## config.mk

```make
export PLATFORM = ihp-sg13g2
export DESIGN_NAME = seq_restoring_divider
export DESIGN_NICKNAME = d
export VERILOG_FILES = /design/src/rtl/seq_restoring_divider.sv
export SDC_FILE = /design/constraint.sdc
export NUM_CORES = 1
export LEC_CHECK = 0
export BUFFER_PORTS_ARGS = -buffer_cell sg13g2_buf_2
export CORE_ASPECT_RATIO = 1.25
export CORE_MARGIN = 20
export CORE_UTILIZATION = 52
export DETAILED_ROUTE_END_ITERATION = 16
export PLACE_DENSITY = 0.77
export SLEW_MARGIN = 20
export SYNTH_ARGS = -nofsm -noshare
export SYNTH_HDL_FRONTEND = slang
export SYNTH_SLANG_ARGS = --single-unit
```

## constraint.sdc

```tcl
create_clock -name clk -period 1.13 [get_ports clk]
set_input_delay 0.113 -clock clk [delete_from_list [all_inputs] [get_ports clk]]
set_output_delay 0.113 -clock clk [all_outputs]
set_load 0.05 [all_outputs]
```

## src/rtl/seq_restoring_divider.sv

```systemverilog
`default_nettype none
// +----------------------------------------------------------------------------+
// | Module      : seq_restoring_divider                                        |
// | Description : Multi-cycle unsigned restoring divider. Divides a 2*WIDTH-bit |
// |               dividend by a WIDTH-bit divisor, one quotient bit per clock, |
// |               with valid/ready handshakes on both sides. Divide-by-zero    |
// |               and quotient-overflow cases return forced results.           |
// |               Optional macro DIV_FAST_EXCEPT_EN: exception cases skip the  |
// |               iteration phase and complete on the accepting edge.          |
// | Revision    : 1.0 - initial release                                        |
// +----------------------------------------------------------------------------+
module seq_restoring_divider #(
  parameter int WIDTH = 4
) (
  input  logic               clk,
  input  logic               rst_n,
  input  logic               in_valid,
  output logic               in_ready,
  input  logic [2*WIDTH-1:0] dividend,
  input  logic [WIDTH-1:0]   divisor,
  output logic               out_valid,
  input  logic               out_ready,
  output logic [WIDTH-1:0]   quotient,
  output logic [WIDTH-1:0]   remainder,
  output logic               div_zero,
  output logic               ovf
);

  localparam int c_cnt_w = $clog2(WIDTH + 1);

  typedef enum logic [1:0] {
    ST_IDLE = 2'd0,
    ST_BUSY = 2'd1,
    ST_DONE = 2'd2
  } state_t;

  state_t             r_state;
  state_t             w_state_next;
  logic [WIDTH:0]     r_p;        // partial remainder, one bit wider than divisor
  logic [WIDTH-1:0]   r_q;        // quotient bits collected so far
  logic [WIDTH-1:0]   r_shift;    // low dividend half, consumed MSB first
  logic [WIDTH-1:0]   r_lo;       // untouched low dividend half for the /0 result
  logic [WIDTH-1:0]   r_dvs;
  logic [c_cnt_w-1:0] r_cnt;

  logic               w_div_zero;
  logic               w_ovf;
  logic               w_last;
  logic [WIDTH:0]     w_p_shift;
  logic               w_ge;
  logic [WIDTH:0]     w_p_next;
  logic [WIDTH-1:0]   w_q_next;

  // Exception classification of the operands currently on the input port
  assign w_div_zero = (divisor == '0);
  assign w_ovf      = !w_div_zero && (dividend[2*WIDTH-1:WIDTH] >= divisor);

  // One restoring step: shift in the next dividend bit, compare and subtract
  // at WIDTH+1 bits so the comparison never wraps
  assign w_last    = (r_cnt == c_cnt_w'(WIDTH - 1));
  assign w_p_shift = {r_p[WIDTH-1:0], r_shift[WIDTH-1]};
  assign w_ge      = (w_p_shift >= {1'b0, r_dvs});
  assign w_p_next  = w_ge ? (w_p_shift - {1'b0, r_dvs}) : w_p_shift;
  assign w_q_next  = WIDTH'({r_q, w_ge});

  assign in_ready  = (r_state == ST_IDLE);
  assign out_valid = (r_state == ST_DONE);

  // State register
  always_ff @(posedge clk or negedge rst_n) begin
    if (!rst_n) r_state <= ST_IDLE;
    else        r_state <= w_state_next;
  end

  // Next-state logic: IDLE -> BUSY -> DONE -> IDLE
  always_comb begin
    w_state_next = r_state;
    case (r_state)
      ST_IDLE: begin
        if (in_valid) begin
`ifdef DIV_FAST_EXCEPT_EN
          w_state_next = (w_div_zero || w_ovf) ? ST_DONE : ST_BUSY;
`else
          w_state_next = ST_BUSY;
`endif
        end
      end
      ST_BUSY: if (w_last)    w_state_next = ST_DONE;
      ST_DONE: if (out_ready) w_state_next = ST_IDLE;
      default:                w_state_next = ST_IDLE;
    endcase
  end

  // Datapath: operand capture, iteration, and result/flag registers
  always_ff @(posedge clk or negedge rst_n) begin
    if (!rst_n) begin
      r_p       <= '0;
      r_q       <= '0;
      r_shift   <= '0;
      r_lo      <= '0;
      r_dvs     <= '0;
      r_cnt     <= '0;
      quotient  <= '0;
      remainder <= '0;
      div_zero  <= 1'b0;
      ovf       <= 1'b0;
    end else begin
      case (r_state)
        ST_IDLE: begin
          if (in_valid) begin
            r_p      <= {1'b0, dividend[2*WIDTH-1:WIDTH]};
            r_q      <= '0;
            r_shift  <= dividend[WIDTH-1:0];
            r_lo     <= dividend[WIDTH-1:0];
            r_dvs    <= divisor;
            r_cnt    <= '0;
            div_zero <= w_div_zero;
            ovf      <= w_ovf;
`ifdef DIV_FAST_EXCEPT_EN
            // Exceptions finish immediately, so the forced result is loaded now
            if (w_div_zero || w_ovf) begin
              quotient  <= '1;
              remainder <= w_div_zero ? dividend[WIDTH-1:0] : '0;
            end
`endif
          end
        end
        ST_BUSY: begin
          r_p     <= w_p_next;
          r_q     <= w_q_next;
          r_shift <= r_shift << 1;
          r_cnt   <= r_cnt + c_cnt_w'(1);
          if (w_last) begin
            if (div_zero) begin
              quotient  <= '1;
              remainder <= r_lo;
            end else if (ovf) begin
              quotient  <= '1;
              remainder <= '0;
            end else begin
              quotient  <= w_q_next;
              remainder <= w_p_next[WIDTH-1:0];
            end
          end
        end
        default: ;  // DONE holds the result until it is taken
      endcase
    end
  end

endmodule
`default_nettype wire
```

==> out/results.tsv, run 1 <==
stage	metric	value	unit
synth	mux cell area share after synthesis	4.54	%
synth	synthesized area per cell	15.7	um2
drt	Remaining DRCs	0	
clock_network	Worst-Skew Late Latency	0.23	ns
floorplanning	die area	15200	um2
clock_network	Root Driver	buf_4	
job	max cap viols	0	
drt	Post-DRT Antenna Nets	0	
timing	fin worst setup slack	0.0373	ns
critical_path	Worst Setup Path Type	reg2reg	
global_routing	largest net degree at the start of global routing	9	
finish	design area	4250	um2
timing	crit share post-route	96.7	%
finish	Reg area	1670	um2
synth	commonest register cell after synthesis	dfrbpq_1	
critical_path	Worst R2R Setup Slack	0.04	ns
timing	max-fanout violation count	0	
synth	Net Count, Synth	245	
clock_network	Sink Count	34	
finish	layout cell share with drive strength beyond 1	17.5	%
timing	Fmax	915	MHz
synth	Compound-Gate Fraction of Synth Area	15.7	%
synth	post-synthesis sequential area ratio	46.4	%
timing	Tmin final	1.09	ns
synth	main combinational cell family by area after synthesis	simple AND/OR/NAND/NOR gates	
synth	Synthesis Warnings	1	
critical_path	Startpoint Class	flop	
clock_network	Clock transition at path regs	0.05	ns
timing	Hold Vio Cnt, Final	0	
timing	Max Clock Skew	0.00934	ns
drt	DR WL/cell	23.8	um
finish	multi-input logic area	1680	um2
global_routing	Remaining Overflow, GRT	0	
global_routing	vias in the first global route	1838	
synth	Simple-Gate Fraction of Synth Area	25.4	%
finish	fill count	320	
global_routing	initial antenna violation count	0	
floorplanning	CORE AREA	6430	um2
drt	drt total wl	7330	um
clock_network	Longest Clk Path Bufs	2	
drt	routed vias	1918	
finish	Syn-to-layout area delta	18.4	%
power	Worst VDD drop	9950	uV
floorplanning	# rows	23	
timing	max-slew violations	0	
floorplanning	die height	133	um
clock_network	H-tree depth	3	
place	dpl hpwl	5720	um
floorplanning	die width	114	um
finish	Final #Nets	320	
timing	Worst-Margin Slew	0.228	ns
synth	#FFs+latches synth	34	
worst_hold_path	Worst Hold Class	in2reg	
power	PwrDens	1340	nW/um2
floorplanning	Starting Density	55.9	%
critical_path	Worst EP arrival	1.18	ns
timing	Slew headroom	90.9	%
drt	Pre-Repair DR Iteration Count	4	
drt	via density per instance	6.23	
power	LEAKAGE	159	nW
synth	XOR/XNOR Fraction of Synth Area	0.808	%
timing	Setup Viol. Count Final	0	
synth	Post-Syn Instances	229	
critical_path	worst endpoint required time	1.22	ns
timing	RSZ-0062 raised after global routing	true	
global_routing	first-pass GRT wire length	11200	um
synth	Cell variety after synth	32	
critical_path	CP endpoint kind	flop	
clock_network	CTS tree	built	
place	dpl ws	0.00448	ns
synth	Syn Std Cell Area	3590	um2
critical_path	critical-path maximum fanout	4	
place	Port Buffers	27	
floorplanning	# Taps	0	
global_routing	GRT Total Usage	6.86	%
place	routability congestion estimate	0.509	
finish	Inserted Diodes	0	
floorplanning	Ports	28	
status	status	finished, final reports clean	
clock_network	total CTS buffers	9	
drt	starting DRC count in detailed routing	102	
place	Post-Place Cell Area	3990	um2
power by group:
| group | internal [mW] | total [mW] | switching (mW) |
|---|---|---|---|
| combinational | 1.02 | 2.46 | 1.44 |
| sequential | 2.38 | 2.64 | 0.262 |
| clock | 0.307 | 0.605 | 0.298 |
synth_stat cells (2+ instances only):
cell | number | area, um2
buf_1 | 6 | 43.5
a21oi_1 | 7 | 63.5
and3_1 | 4 | 50.8
and2_1 | 5 | 45.4
nor4_1 | 4 | 43.5
nor2b_1 | 11 | 99.8
buf_8 | 3 | 70.8
a221oi_1 | 2 | 29.0
o21ai_1 | 23 | 209
inv_1 | 23 | 125
and4_1 | 4 | 58.1
nor3_1 | 9 | 81.6
nor2b_2 | 3 | 38.1
nor2_1 | 9 | 65.3
buf_2 | 2 | 18.1
nand3_1 | 12 | 109
nand2_1 | 13 | 94.3
mux2_1 | 9 | 163
nand2b_1 | 6 | 54.4
dfrbpq_1 | 34 | 1670
a21o_1 | 2 | 25.4
a22oi_1 | 22 | 239
nand4_1 | 7 | 76.2
what timing repair did:
action,4_1_cts,5_1_grt
setup buffers,1,10
resized for setup,1,5
hold buffers,0,0
pin swaps,1,10
cloned,0,0
endpoints found under the setup margin,1,13
metrics by stage:
| stage | TNS, ns | std cells | total power, mW | hold slack [ns] | util [%] |
|---|---|---|---|---|---|
| after detailed placement | 0 | 282 | 4.95 | 0.295 | 62.1 |
| final | 0 | 308 | 5.70 | 0.0890 | 66.2 |
| after global routing | -0.0667 | 308 | 6.02 | 0.0741 | 66.2 |
| after global placement | 0 | 282 | 4.89 | 0.276 | 62.1 |
| after CTS | 0 | 298 | 5.56 | 0.0882 | 64.9 |
| after floorplan | 0 | 229 | 4.31 | 0.210 | - |
final timing paths:
check | start | end | cells after the start
min | out_ready | r_state[1] | 3
max in group asynchronous | rst_n | r_lo[2] | 2
min in group asynchronous | rst_n | r_dvs[1] | 1
min reg2reg | r_q[0] | r_q[0] | 2
max reg2reg | r_dvs[0] | remainder[3] | 6
max | r_dvs[0] | remainder[3] | 6
registers in the layout (all words and copies together) (netlist names):
register   flops
r_dvs          4
r_p            4
ovf            1
remainder      4
r_lo           4
r_q            3
r_state        2
div_zero       1
r_shift        4
r_cnt          3
quotient       4
layout by cell type, fill, tap and decap left out, types with 9 or more instances in the layout:
cell type / netlist / layout
inv_1: 23 / 29
mux2_1: 9 / 9
nor3_1: 9 / 9
o21ai_1: 23 / 23
buf_4: 0 / 9
nor2_1: 9 / 9
nor2b_1: 11 / 10
buf_1: 6 / 42
buf_2: 2 / 32
dfrbpq_1: 34 / 31
nand3_1: 12 / 12
a22oi_1: 22 / 22
nand2_1: 13 / 13
worst max-delay path, cell delays in order, from the launching register on:
cell	delay, ns
dfrbpq_1	0.18
nor2b_2	0.13
a221oi_1	0.11
buf_2	0.11
o21ai_1	0.17
a21o_1	0.16
nand4_1	0.09
cell type report:
cell class	count	share of cell area, %
Clock buffer	9	3.07
Inverter	23	2.94
Sequential cell	34	39.3
Multi-Input combinational cell	161	39.4
Timing Repair Buffer	75	14.5
Clock inverter	6	0.768
cells by family (layout without fill, tap and decap cells):
| family | count (synthesis) | in the layout |
|---|---|---|
| xor gates and xnor gates | 2 | 2 |
| and+or+nand+nor | 94 | 94 |
| DFF | 34 | 34 |
| buffers and inverters | 34 | 113 |
| AOI/OAI and AO/OA | 56 | 56 |
| muxes | 9 | 9 |
layer usage:
metal	track usage (%)	wire length (um)	part of all wire, %
Metal4	0.309	565	7.7
Metal2	17.6	3670	50
Metal5	0	0	0
Metal3	10.3	3100	42
Power figures use the tool's default switching activity.
==> run 2, diff against run 1 <==
Settings changed: CORE_ASPECT_RATIO 1.25 to not set.
==> run 2 against run 1 <==
First-iteration DRC count down 34%. Critical endpoint is now remainder[2]. Critical path type unchanged. Clock power down 1%. Total power about the same. Largest power group unchanged. Non-clock buffer count down 5. Critical path depth unchanged. Maximum frequency down 0.99%. Final cell count down 1.6%.
==> out/results.tsv, run 2 (synthesis results as in run 1) <==
stage	metric	value	unit	change
clock_network	total CTS buffers	9		unchanged
clock_network	H-tree depth	3		unchanged
timing	hold_ws	0.0913	ns	+0.00228 ns
drt	Pre-Repair DR Iteration Count	4		unchanged
clock_network	Longest Clk Path Bufs	2		unchanged
drt	routed vias	1901		-0.89%
critical_path	CP endpoint kind	flop		
critical_path	max incr delay on CP	0.23	ns	+0.05 ns
floorplanning	die width	123	um	+7.7%
critical_path	Worst Setup Path Type	reg2reg		
floorplanning	die area	15200	um2	-0.27%
finish	leading cell type in the layout, fill and taps excluded	buf_2		
clock_network	Worst-Skew Late Latency	0.22	ns	about the same
global_routing	vias in the first global route	1904		+3.6%
power	PwrDens	1340	nW/um2	about the same
global_routing	global-route track usage on Metal4	0	%	-0.31 points
timing	RSZ-0062 raised after global routing	true		
critical_path	Startpoint Class	flop		
floorplanning	CORE AREA	6550	um2	+2.0%
drt	starting DRC count in detailed routing	67		-34%
clock_network	Sink Count	34		unchanged
drt	via density per instance	6.27		+0.75%
global_routing	GR Util Metal2	16.7	%	-0.96 points
drt	DR WL/cell	23.8	um	about the same
clock_network	Clock transition at path regs	0.05	ns	about the same
clock_network	Root Driver	buf_4		
floorplanning	die height	123	um	-7.4%
finish	Reg area	1670	um2	-0.22%
worst_hold_path	Worst Hold Class	in2reg		
timing	max-fanout violation count	0		unchanged
place	Port Buffers	27		unchanged
critical_path	Slowest-stage cell, CP	or4_1		
finish	Final Core Density	64.9	%	-1.3 points
critical_path	CP cell instances	nand2b_1, a221oi_1, buf_2, o21ai_1, or4_1, nand4_1		
timing	Worst-Margin Slew	0.238	ns	+0.0102 ns
timing	Max Clock Skew	0.00901	ns	-0.000332 ns
drt	drt total wl	7200	um	-1.7%
finish	most frequent cells in the layout	buf_2, dfrbpq_1, buf_1		
finish	Final #Nets	315		-1.6%
critical_path	worst endpoint required time	1.23	ns	about the same
power	Worst VDD drop	9390	uV	-5.6%
timing	Tmin final	1.10	ns	+0.0109 ns
timing	fin worst setup slack	0.0264	ns	-0.0109 ns
job	max cap viols	0		unchanged
clock_network	CTS Hold Buffers Added	0		unchanged
global_routing	first-pass GRT wire length	11300	um	+0.38%
global_routing	Remaining Overflow, GRT	0		unchanged
drt	Remaining DRCs	0		unchanged
finish	layout cell share with drive strength beyond 1	19.8	%	+2.3 points
place	routability congestion estimate	0.503		-1.2%
finish	fill count	341		+6.6%
finish	Inserted Diodes	0		unchanged
timing	Setup Viol. Count Final	0		unchanged
floorplanning	# Taps	0		unchanged
place	dpl ws	0.00182	ns	-0.00266 ns
place	placed cell count	283		+0.35%
global_routing	initial antenna violation count	0		unchanged
timing	crit share post-route	97.7	%	+0.97 points
place	dpl hpwl	5610	um	-1.8%
floorplanning	# rows	21		-8.7%
power	LEAKAGE	166	nW	+4.7%
drt	Post-DRT Antenna Nets	0		unchanged
timing	max-slew violations	0		unchanged
finish	multi-input logic area	1690	um2	+0.54%
critical_path	Worst EP arrival	1.20	ns	+0.02 ns
global_routing	largest net degree at the start of global routing	9		unchanged
clock_network	CTS tree	built		
global_routing	GR Util Metal3	10.5	%	+0.25 points
timing	Slew headroom	90.5	%	-0.41 points
critical_path	WP buf/inv	1		unchanged
timing	Hold Vio Cnt, Final	0		unchanged
critical_path	critical-path maximum fanout	5		+1
global_routing	gr busiest metal	Metal2		
global_routing	GRT Total Usage	6.61	%	-0.25 points
status	status	finished, final reports clean		
finish	Syn-to-layout area delta	18.3	%	about the same
place	Post-Place Cell Area	4020	um2	+0.73%
floorplanning	Starting Density	54.8	%	-1.1 points
finish	design area	4250	um2	about the same
finish	post-route insts no fill	303		-1.6%
critical_path	CP delay by family, top	simple AND/OR/NAND/NOR gates		
floorplanning	Ports	28		unchanged
timing	Fmax	906	MHz	-0.99%
[run 2: metal layers]
layer | share of wire (%) | wire [um] | vias up
Metal5 | 0 | 0 | -
Metal4 | 2.8 | 199 | 0
Metal1 | - | - | 990
Metal2 | 52 | 3770 | 872
Metal3 | 45 | 3240 | 39
[run 2: worst paths after layout]
| kind | start | to | slack, ns | cells after the start |
|---|---|---|---|---|
| worst min-delay path | out_ready | r_state[1] | 0.09 | 3 |
| worst max-delay path | r_p[0] | remainder[2] | 0.03 | 6 |
| min in group asynchronous | rst_n | r_shift[0] | 0.12 | 1 |
| worst max register to register | r_p[0] | remainder[2] | 0.03 | 6 |
| max in group asynchronous | rst_n | remainder[2] | 0.71 | 2 |
| worst min register to register | r_q[2] | quotient[3] | 0.30 | 2 |
[run 2: worst reg2reg max path: stages, from the launching register on]
cell,delay (ns)
dfrbpq_2,0.21
nand2b_1,0.09
a221oi_1,0.16
buf_2,0.13
o21ai_1,0.13
or4_1,0.23
nand4_1,0.04
[run 2: layout make-up]
cell class	count	area share, %
multi-input combinational	161	39.6
sequential	34	39.2
timing repair buffer	70	14.4
clock buffer	9	3.07
inverter	23	2.94
clock inverter	6	0.768
[run 2: repair_timing]
item,in CTS,in global routing
pin swaps,2,10
endpoints found under the setup margin,2,20
resized for setup,0,10
setup buffers,1,4
[run 2: stage by stage]
stage	setup TNS, ns	total power [mW]
2_1_floorplan	0	4.31
3_3_place_gp	0	4.92
3_5_place_dp	0	4.98
4_1_cts	0	5.60
5_1_grt	-0.180	6.02
6_report	0	5.71
[run 2: power by group]
part           internal [mW]  switching (mW)
registers               2.37           0.241
clock network          0.307           0.291
logic                   1.04            1.46
==> run 3, diff against run 2 <==
==> constraint.sdc (replaced) <==
create_clock -name clk -period 1.13 [get_ports clk]
set_input_delay 0.0565 -clock clk [delete_from_list [all_inputs] [get_ports clk]]
set_output_delay 0.0565 -clock clk [all_outputs]
set_load 0.05 [all_outputs]
==> run 3 against run 2 <==
Total power down 0.11%. Final cell count unchanged. First-iteration DRC count decreased by 6.0%. Sequential share of layout area barely moved. Cell area is essentially flat. Register-to-register slack about the same. Worst setup slack hardly changed. Sequential power barely moved. Count of clock-buffer cells in the layout unchanged. Highest routed layer unchanged.
==> out/results.tsv, run 3 (synthesis results as in run 1) <==
stage	metric	value	unit	change
status	status	finished, final reports clean		
timing	Max Clock Skew	0.00903	ns	+0.0000171 ns
critical_path	CP cell instances	nand2b_1, a221oi_1, buf_2, o21ai_1, or4_1, nand4_1		
power	overall power	5.70	mW	-0.11%
drt	routed vias	1901		unchanged
drt	Pre-Repair DR Iteration Count	4		unchanged
finish	Syn-to-layout area delta	18.3	%	about the same
timing	Worst-Margin Slew	0.238	ns	unchanged
floorplanning	die width	123	um	unchanged
job	max cap viols	0		unchanged
clock_network	Sink Count	34		unchanged
floorplanning	die height	123	um	unchanged
clock_network	Root Driver	buf_4		
timing	max-slew violations	0		unchanged
clock_network	Longest Clk Path Bufs	2		unchanged
finish	leading cell type in the layout, fill and taps excluded	buf_2		
timing	Fmax	906	MHz	about the same
timing	Tmin final	1.10	ns	+0.000224 ns
drt	drt total wl	7190	um	-0.14%
global_routing	Remaining Overflow, GRT	0		unchanged
drt	routed length on Metal3	3210	um	-0.68%
power	Worst VDD drop	9390	uV	about the same
critical_path	Worst Setup Path Type	reg2reg		
worst_hold_path	Worst Hold Class	in2reg		
drt	starting DRC count in detailed routing	63		-6.0%
drt	via density per instance	6.27		unchanged
timing	Hold Vio Cnt, Final	0		unchanged
place	dpl hpwl	5610	um	unchanged
timing	RSZ-0062 raised after global routing	true		
finish	most frequent cells in the layout	buf_2, dfrbpq_1, buf_1		
critical_path	max incr delay on CP	0.23	ns	about the same
critical_path	Startpoint Class	flop		
timing	Setup Viol. Count Final	0		unchanged
clock_network	Clock transition at path regs	0.05	ns	about the same
global_routing	largest net degree at the start of global routing	9		unchanged
global_routing	initial antenna violation count	0		unchanged
clock_network	CTS tree	built		
drt	wire length on Metal2	3780	um	+0.16%
floorplanning	# Taps	0		unchanged
finish	multi-input logic area	1690	um2	unchanged
floorplanning	CORE AREA	6550	um2	unchanged
floorplanning	Ports	28		unchanged
place	Port Buffers	27		unchanged
clock_network	Worst-Skew Late Latency	0.22	ns	about the same
timing	Slew headroom	90.5	%	unchanged
global_routing	vias in the first global route	1904		unchanged
power	PwrDens	1340	nW/um2	about the same
drt	routed wl Metal4	204	um	+2.5%
finish	Final #Nets	315		unchanged
finish	Inserted Diodes	0		unchanged
clock_network	CTS Hold Buffers Added	0		unchanged
place	routability congestion estimate	0.503		unchanged
clock_network	H-tree depth	3		unchanged
finish	fill count	341		unchanged
critical_path	Slowest-stage cell, CP	or4_1		
drt	Post-DRT Antenna Nets	0		unchanged
critical_path	Worst EP arrival	1.20	ns	about the same
clock_network	total CTS buffers	9		unchanged
floorplanning	Starting Density	54.8	%	unchanged
critical_path	worst endpoint required time	1.23	ns	about the same
critical_path	CP endpoint kind	flop		
finish	Reg area	1670	um2	unchanged
timing	crit share post-route	97.7	%	about the same
global_routing	first-pass GRT wire length	11300	um	unchanged
timing	hold_ws	0.0350	ns	-0.0563 ns
timing	max-fanout violation count	0		unchanged
drt	DR WL/cell	23.7	um	-0.14%
critical_path	critical-path maximum fanout	5		unchanged
finish	layout cell share with drive strength beyond 1	19.5	%	-0.33 points
drt	Remaining DRCs	0		unchanged
floorplanning	die area	15200	um2	unchanged
floorplanning	# rows	21		unchanged
power	LEAKAGE	166	nW	about the same
timing	setup tns final	0	ns	unchanged
global_routing	GRT Total Usage	6.61	%	unchanged
==> run 3: cell count changes in the layout (fill, tap and decap cells not counted) <==
cell / previous run / this run
buf_1: 32 / 33
buf_2: 35 / 34
==> run 3: worst paths after layout <==
kind | startpoint | depth (start not counted) | end | slack [ns]
max | r_p[0] | 6 | remainder[2] | 0.03
min | out_ready | 3 | r_state[1] | 0.03
max reg2reg | r_p[0] | 6 | remainder[2] | 0.03
min reg2reg | r_q[2] | 2 | quotient[3] | 0.30
max in group asynchronous | rst_n | 2 | remainder[2] | 0.77
min in group asynchronous | rst_n | 1 | r_shift[0] | 0.06
==> run 3: metrics by stage <==
step	utilization (%)	cell area, um2	setup WS, ns	instances
3_3_place_gp	61.4	4020	0.0497	283
6_report	64.9	4250	0.0261	303
5_1_grt	64.9	4250	-0.0449	303
2_1_floorplan	-	3590	0.0236	229
3_5_place_dp	61.4	4020	0.00182	283
4_1_cts	64.0	4190	0.00870	299
==> run 3: cell type report <==
class | instances | area share [%]
Clock inverter | 6 | 0.768
Timing Repair Buffer | 70 | 14.3
Sequential cell | 34 | 39.2
Multi-Input combinational cell | 161 | 39.7
Clock buffer | 9 | 3.07
Inverter | 23 | 2.94
==> run 3: timing repair <==
action / in CTS / in global routing
resized for setup: 0 / 9
pin swaps: 2 / 9
endpoints found under the setup margin: 2 / 19
setup buffers: 1 / 4
gates cloned: 0 / 0
==> run 3: worst max-delay path: cells and delay by family (launching register included) <==
family,cells,cell delay [ns]
flops,1,0.21
buf+inv,1,0.13
compound gates,2,0.29
simple gates,3,0.35
==> run 3: per-layer routing <==
layer	GRT usage, %	vias up	part of all wire, %
Metal3	10.5	42	45
Metal4	0	0	2.8
Metal5	0	-	0
Metal2	16.7	870	52
Metal1	-	989	-
==> run 3: report_power, final <==
group	switching (mW)	internal [mW]
logic	1.46	1.03
clock network	0.289	0.307
registers	0.241	2.37
total	1.99	3.71
